**src/rtl/hankel_stream_gen.sv**
```systemverilog
// rtl/hankel_stream_gen.sv - loads 2N-1 samples from memory and streams the NxN Hankel matrix
//
// Purpose:
//   On an accepted start, reads x[0..2N-2] from a synchronous sample memory
//   (one-cycle read latency) into a local buffer.
//   It then emits H[i][j] = x[i+j] row-major on a valid/ready stream, one beat per
//   accepted handshake.
//
// Build option:
//   HANKEL_TOEPLITZ_EN adds the toep input, which is sampled with start.
//   With toep=1 the block emits T[i][j] = x[N-1+i-j] instead.
//   The load sequence, timing, indices and handshake are unchanged.
//
// Ports:
//   clk, rst_n            clock, asynchronous active-low reset
//   start, base           job request pulse and x[0] address (sampled in IDLE)
//   toep                  Toeplitz select (only with HANKEL_TOEPLITZ_EN)
//   addr, rd, data        sample memory read port (data valid the cycle after rd)
//   out_data/row/col      current matrix element and its indices
//   out_last              marks element (N-1,N-1)
//   out_valid, out_ready  stream handshake
//   busy, done            job in progress, one-cycle completion pulse
module hankel_stream_gen #(
  parameter int DW = 16,
  parameter int AW = 8,
  parameter int N  = 8,
  parameter int IW = $clog2(2*N)
) (
  input  logic          clk,
  input  logic          rst_n,
  input  logic          start,
  input  logic [AW-1:0] base,
`ifdef HANKEL_TOEPLITZ_EN
  input  logic          toep,
`endif
  output logic [AW-1:0] addr,
  output logic          rd,
  input  logic [DW-1:0] data,
  output logic [DW-1:0] out_data,
  output logic [IW-1:0] out_row,
  output logic [IW-1:0] out_col,
  output logic          out_last,
  output logic          out_valid,
  input  logic          out_ready,
  output logic          busy,
  output logic          done
);

  localparam int            L       = 2*N - 1;
  localparam logic [IW-1:0] LAST_K  = IW'(L - 1);
  localparam logic [IW-1:0] LAST_RC = IW'(N - 1);

  typedef enum logic [1:0] {S_IDLE, S_LOAD, S_EMIT, S_DONE} state_t;

  state_t        state_q, state_d;
  logic [AW-1:0] addr_q, addr_d;
  logic          rd_q, rd_d;
  logic [IW-1:0] k_q, k_d;
  logic          cap_v_q, cap_v_d;
  logic [IW-1:0] cap_idx_q, cap_idx_d;
  logic          toep_q, toep_d;
  logic [DW-1:0] out_data_q, out_data_d;
  logic [IW-1:0] out_row_q, out_row_d;
  logic [IW-1:0] out_col_q, out_col_d;
  logic          out_last_q, out_last_d;
  logic          out_valid_q, out_valid_d;
  logic          busy_q, busy_d;
  logic          done_q, done_d;
  logic [IW-1:0] nxt_row, nxt_col;
  logic          toep_in;

  logic [DW-1:0] sbuf_q [L];

`ifdef HANKEL_TOEPLITZ_EN
  assign toep_in = toep;
`else
  assign toep_in = 1'b0;
`endif

  // Buffer index for element (r,c). Both results lie in 0..2N-2, so modular
  // IW-bit arithmetic yields the exact value.
  function automatic logic [IW-1:0] sel_idx(input logic [IW-1:0] r,
                                            input logic [IW-1:0] c,
                                            input logic          tp);
    if (tp) return LAST_RC + r - c;
    return r + c;
  endfunction

  always_comb begin
    state_d     = state_q;
    addr_d      = addr_q;
    rd_d        = rd_q;
    k_d         = k_q;
    cap_v_d     = cap_v_q;
    cap_idx_d   = cap_idx_q;
    toep_d      = toep_q;
    out_data_d  = out_data_q;
    out_row_d   = out_row_q;
    out_col_d   = out_col_q;
    out_last_d  = out_last_q;
    out_valid_d = out_valid_q;
    busy_d      = busy_q;
    done_d      = 1'b0;
    nxt_row     = out_row_q;
    nxt_col     = out_col_q;

    case (state_q)
      S_IDLE: begin
        if (start) begin
          state_d   = S_LOAD;
          addr_d    = base;
          rd_d      = 1'b1;
          k_d       = '0;
          cap_v_d   = 1'b0;
          cap_idx_d = '0;
          toep_d    = toep_in;
          busy_d    = 1'b1;
        end
      end

      S_LOAD: begin
        // Capture strobe trails the read strobe by the memory latency.
        cap_v_d = rd_q;
        if (rd_q) begin
          k_d = k_q + 1'b1;
          if (k_q == LAST_K) rd_d = 1'b0;
          else               addr_d = addr_q + 1'b1;
        end
        if (cap_v_q) begin
          cap_idx_d = cap_idx_q + 1'b1;
          if (cap_idx_q == LAST_K) begin
            // The first element (index 0 or N-1) was captured earlier.
            // That lets it be read from the buffer in the same cycle as the final capture.
            state_d     = S_EMIT;
            out_valid_d = 1'b1;
            out_row_d   = '0;
            out_col_d   = '0;
            out_last_d  = 1'b0;
            out_data_d  = sbuf_q[sel_idx('0, '0, toep_q)];
          end
        end
      end

      S_EMIT: begin
        if (out_ready) begin
          if (out_last_q) begin
            state_d     = S_DONE;
            out_valid_d = 1'b0;
            out_last_d  = 1'b0;
            out_data_d  = '0;
            out_row_d   = '0;
            out_col_d   = '0;
            busy_d      = 1'b0;
            done_d      = 1'b1;
          end else begin
            if (out_col_q == LAST_RC) begin
              nxt_row = out_row_q + 1'b1;
              nxt_col = '0;
            end else begin
              nxt_col = out_col_q + 1'b1;
            end
            out_row_d  = nxt_row;
            out_col_d  = nxt_col;
            out_last_d = (nxt_row == LAST_RC) && (nxt_col == LAST_RC);
            out_data_d = sbuf_q[sel_idx(nxt_row, nxt_col, toep_q)];
          end
        end
      end

      default: begin
        state_d = S_IDLE;
      end
    endcase
  end

  always_ff @(posedge clk or negedge rst_n) begin
    if (!rst_n) begin
      state_q     <= S_IDLE;
      addr_q      <= '0;
      rd_q        <= 1'b0;
      k_q         <= '0;
      cap_v_q     <= 1'b0;
      cap_idx_q   <= '0;
      toep_q      <= 1'b0;
      out_data_q  <= '0;
      out_row_q   <= '0;
      out_col_q   <= '0;
      out_last_q  <= 1'b0;
      out_valid_q <= 1'b0;
      busy_q      <= 1'b0;
      done_q      <= 1'b0;
    end else begin
      state_q     <= state_d;
      addr_q      <= addr_d;
      rd_q        <= rd_d;
      k_q         <= k_d;
      cap_v_q     <= cap_v_d;
      cap_idx_q   <= cap_idx_d;
      toep_q      <= toep_d;
      out_data_q  <= out_data_d;
      out_row_q   <= out_row_d;
      out_col_q   <= out_col_d;
      out_last_q  <= out_last_d;
      out_valid_q <= out_valid_d;
      busy_q      <= busy_d;
      done_q      <= done_d;
    end
  end

  // Sample storage has no reset; it is always fully rewritten before being read.
  always_ff @(posedge clk) begin
    if (state_q == S_LOAD && cap_v_q) sbuf_q[cap_idx_q] <= data;
  end

  assign addr      = addr_q;
  assign rd        = rd_q;
  assign out_data  = out_data_q;
  assign out_row   = out_row_q;
  assign out_col   = out_col_q;
  assign out_last  = out_last_q;
  assign out_valid = out_valid_q;
  assign busy      = busy_q;
  assign done      = done_q;

endmodule
```
**config.mk**
```make
export PLATFORM = ihp-sg13g2
export DESIGN_NAME = hankel_stream_gen
export DESIGN_NICKNAME = d
export VERILOG_FILES = /design/src/rtl/hankel_stream_gen.sv
export SDC_FILE = /design/constraint.sdc
export NUM_CORES = 1
export LEC_CHECK = 0
export BUFFER_PORTS_ARGS = -buffer_cell sg13g2_buf_2
export CORE_UTILIZATION = 25
export DETAILED_ROUTE_END_ITERATION = 10
export PLACE_DENSITY = 0.44
export RECOVER_POWER = 25
export SETUP_SLACK_MARGIN = 0.02
export SYNTH_ARGS = -nofsm -noshare
export SYNTH_HDL_FRONTEND = slang
export SYNTH_SLANG_ARGS = --single-unit
```
**constraint.sdc**
```tcl
create_clock -name clk -period 2.5 [get_ports clk]
set_clock_uncertainty 0.15 [all_clocks]
set_input_delay 0.125 -clock clk [delete_from_list [all_inputs] [get_ports clk]]
set_output_delay 0.125 -clock clk [all_outputs]
set_load 0.05 [all_outputs]
```
==> impl_metrics.json <==
{
  "status": "finished clean",
  "hp-class": "flop to flop",
  "grt_pass1_vias": 10700,
  "grt_start_max_net_pins": 9,
  "seq_power_share_pct": 58.2,
  "slowest_delay_ns": 0.27,
  "cp_top_family": "buffers and inverters",
  "fin_crit_ns": 2.27,
  "final_cell_mix": "310 x mux2_1, 288 x dfrbpq_1, 240 x tiehi",
  "drc": 0,
  "synth_cell_type_count": 37,
  "io_buffers": 64,
  "drive_above_1_share_pct": 7.59,
  "tns_ns": 0,
  "grt_pass1_wl_um": 84200,
  "p_comb_share_pct": 1.3,
  "final_antenna_net_count": 0,
  "relSlewSlack_pct": 79.9,
  "nets": 1634,
  "layout_commonest_cell": "mux2_1",
  "area_delta_synth_final_pct": 17.5,
  "cp.buffers_inverters": 5,
  "antenna_cells": 0,
  "die_area_mm2": 0.129,
  "wl_metal3_um": 28400,
  "pwr-share-clk_pct": 40.5,
  "drt_wl_total_um": 57100,
  "tritoncts": "built",
  "drv_cap": 0,
  "peakVddDrop_uv": 7570,
  "p_sw_uw": 1570,
  "hpwl_um": 42200,
  "syn_inst": 1209,
  "dp_cells": 1533,
  "synth_top_area_share_pct": 53.6,
  "power_per_cell_area_mw_per_mm2": 345,
  "numCtsBuffers": 45,
  "worst_pin_slew_ns": 0.504,
  "core_mm2": 0.104,
  "start_kind": "flop",
  "syn_area_per_cell_um2": 21.8,
  "path_cells": "buf_1 -> inv_1 -> o21ai_1 -> xnor2_1 -> buf_8 -> buf_4 -> buf_1 -> mux4_1 -> mux2_1 -> a22oi_1 -> o21ai_1 -> a21o_1",
  "critPathKind": "flop to flop",
  "p_leak_uw": 4.74,
  "fin_cells": 1608,
  "clkTransAtPathRegs_ns": 0.03,
  "cts_resized": 0,
  "setup_viol": 0,
  "crit_required_ns": 2.51,
  "slew_viol_final": 0,
  "hold_viol_final": 0,
  "drt_iter0_drc": 412,
  "rows": 85,
  "io_pins": 65,
  "gp_congestion": 0.463,
  "ys_top_cells_by_area": "dfrbpq_1 54%, mux2_1 21%, mux4_1 3.3%",
  "grt.overflow.total": 0,
  "synth_ff_type": "dfrbpq_1",
  "die_w_um": 360,
  "cts_setup_buffers": 0,
  "numClockSinks": 288,
  "fmax_mhz": 441,
  "cts-root-buf": "buf_16",
  "routed_via_density": 5.98,
  "taps": 0,
  "rsz0062_at_grt": "false",
  "wl_per_cell_um": 35.5,
  "wl_metal2_um": 28100,
  "cts_buffer_depth": 3,
  "critPathArrivalTime_ns": 2.28,
  "wl_metal4_um": 540,
  "synth_seq_cells": 288,
  "grt.total_usage_pct": 5.84,
  "clk_latency_ns": 0.28,
  "ys_seq_area_share_pct": 53.6,
  "drv_fanout": 0,
  "cts_max_level": 3,
  "synth_top_area_cell": "dfrbpq_1",
  "crit_path_end_kind": "flop",
  "antenna_found_initial": 0,
  "dr_total_vias": 9618,
  "syn-cell-area_mm2": 0.0263,
  "ys_warn_count": 1,
  "initial_utilization_pct": 25.3,
  "worstPathMaxFanout": 8,
  "p_int_uw": 9110,
  "fill_cells": 6783,
  "swShare_pct": 14.7,
  "dr.pass1.iters": 4,
  "cpMaxStageDelayCell": "dfrbpq_1",
  "min_period_over_period_pct": 90.8,
  "fp.dieH_um": 360
}
metal layers:
layer	GRT usage (%)	part of all wire, %
Metal5	0	0.0035
Metal4	0	0.95
Metal3	10.7	50
Metal2	12.8	49
power groups by stage:
stage,clock [uW],combinational (uW),sequential [uW]
detailed placement,0,111,6270
global placement,0,111,6270
CTS,4390,138,6220
global route,4560,160,6210
floorplan,0,67.0,6270
finish,4320,140,6220
layout make-up:
type	count	area (um^2)	area share (%)
multi-input cells	777	10600	34.3
tie cells	240	1740	5.63
clock buffers	49	2220	7.19
flip-flops and latches	288	14100	45.6
repair buffers	237	2170	7.01
inverters	17	92.5	0.299
worst register-to-register path, stage by stage, from the launching register on:
cell	delay (ns)
dfrbpq_1	0.27
buf_1	0.19
inv_1	0.07
o21ai_1	0.17
xnor2_1	0.16
buf_8	0.13
buf_4	0.13
buf_1	0.17
mux4_1	0.27
mux2_1	0.12
a22oi_1	0.10
o21ai_1	0.08
a21o_1	0.11
final timing paths:
check | from | to | slack [ns] | depth (start not counted)
max | out_col[1] | out_data[0] | 0.23 | 12
min | addr[2] | addr[2] | 0.14 | 2
max reg2reg | out_col[1] | out_data[0] | 0.23 | 12
min reg2reg | addr[2] | addr[2] | 0.14 | 2
max in group asynchronous | rst_n | k_q[3] | 1.56 | 3
min in group asynchronous | rst_n | done | 0.25 | 2
logic make-up (layout without fill, tap and decap cells):
| logic type | after synthesis | in the layout | share of synthesized area [%] |
|---|---|---|---|
| AO/OA/AOI/OAI | 164 | 164 | 6.25 |
| XOR/XNOR | 8 | 8 | 0.441 |
| buffers and inverters | 143 | 303 | 6.13 |
| flip-flops | 288 | 288 | 53.6 |
| multiplexers | 333 | 333 | 24.7 |
| other | 1 | 240 | 0.0276 |
| AND/OR/NAND/NOR | 272 | 272 | 8.88 |
Yosys cell counts (17+ instances only):
| library cell | instances |
|---|---|
| mux4_1 | 23 |
| buf_8 | 17 |
| nand3_1 | 41 |
| dfrbpq_1 | 288 |
| a21o_1 | 25 |
| buf_2 | 27 |
| buf_1 | 65 |
| nand2b_1 | 25 |
| nor2b_1 | 17 |
| nor2_1 | 56 |
| a22oi_1 | 28 |
| nand2_1 | 73 |
| mux2_1 | 310 |
| o21ai_1 | 66 |
| a21oi_1 | 42 |
sequential cells by signal (all words and copies together) (netlist names):
signal     cells
out_row        4
addr           8
done           1
out_last       1
k_q            4
state_q        2
out_valid      1
cap_idx_q      4
cap_v_q        1
rd             1
sbuf_q       240
busy           1
out_col        4
out_data      16
stage by stage:
stage	util (%)	power [uW]	hold slack [ns]	area, um^2	setup slack [ns]
detailed placement	27.2	6380	0.137	28400	0.246
CTS	29.8	10700	0.0928	31000	0.213
global placement	27.2	6380	0.138	28400	0.227
global route	29.7	10900	0.157	30900	0.0595
finish	29.7	10700	0.138	30900	0.231
floorplan	-	6330	0.0720	28100	0.540
repair_timing:
action	4_1_cts	5_1_grt
hold buffers	26	0
endpoints found under the setup margin	0	0
endpoints found under the hold margin	115	0
Note: power is estimated with default switching activity, not from simulation.
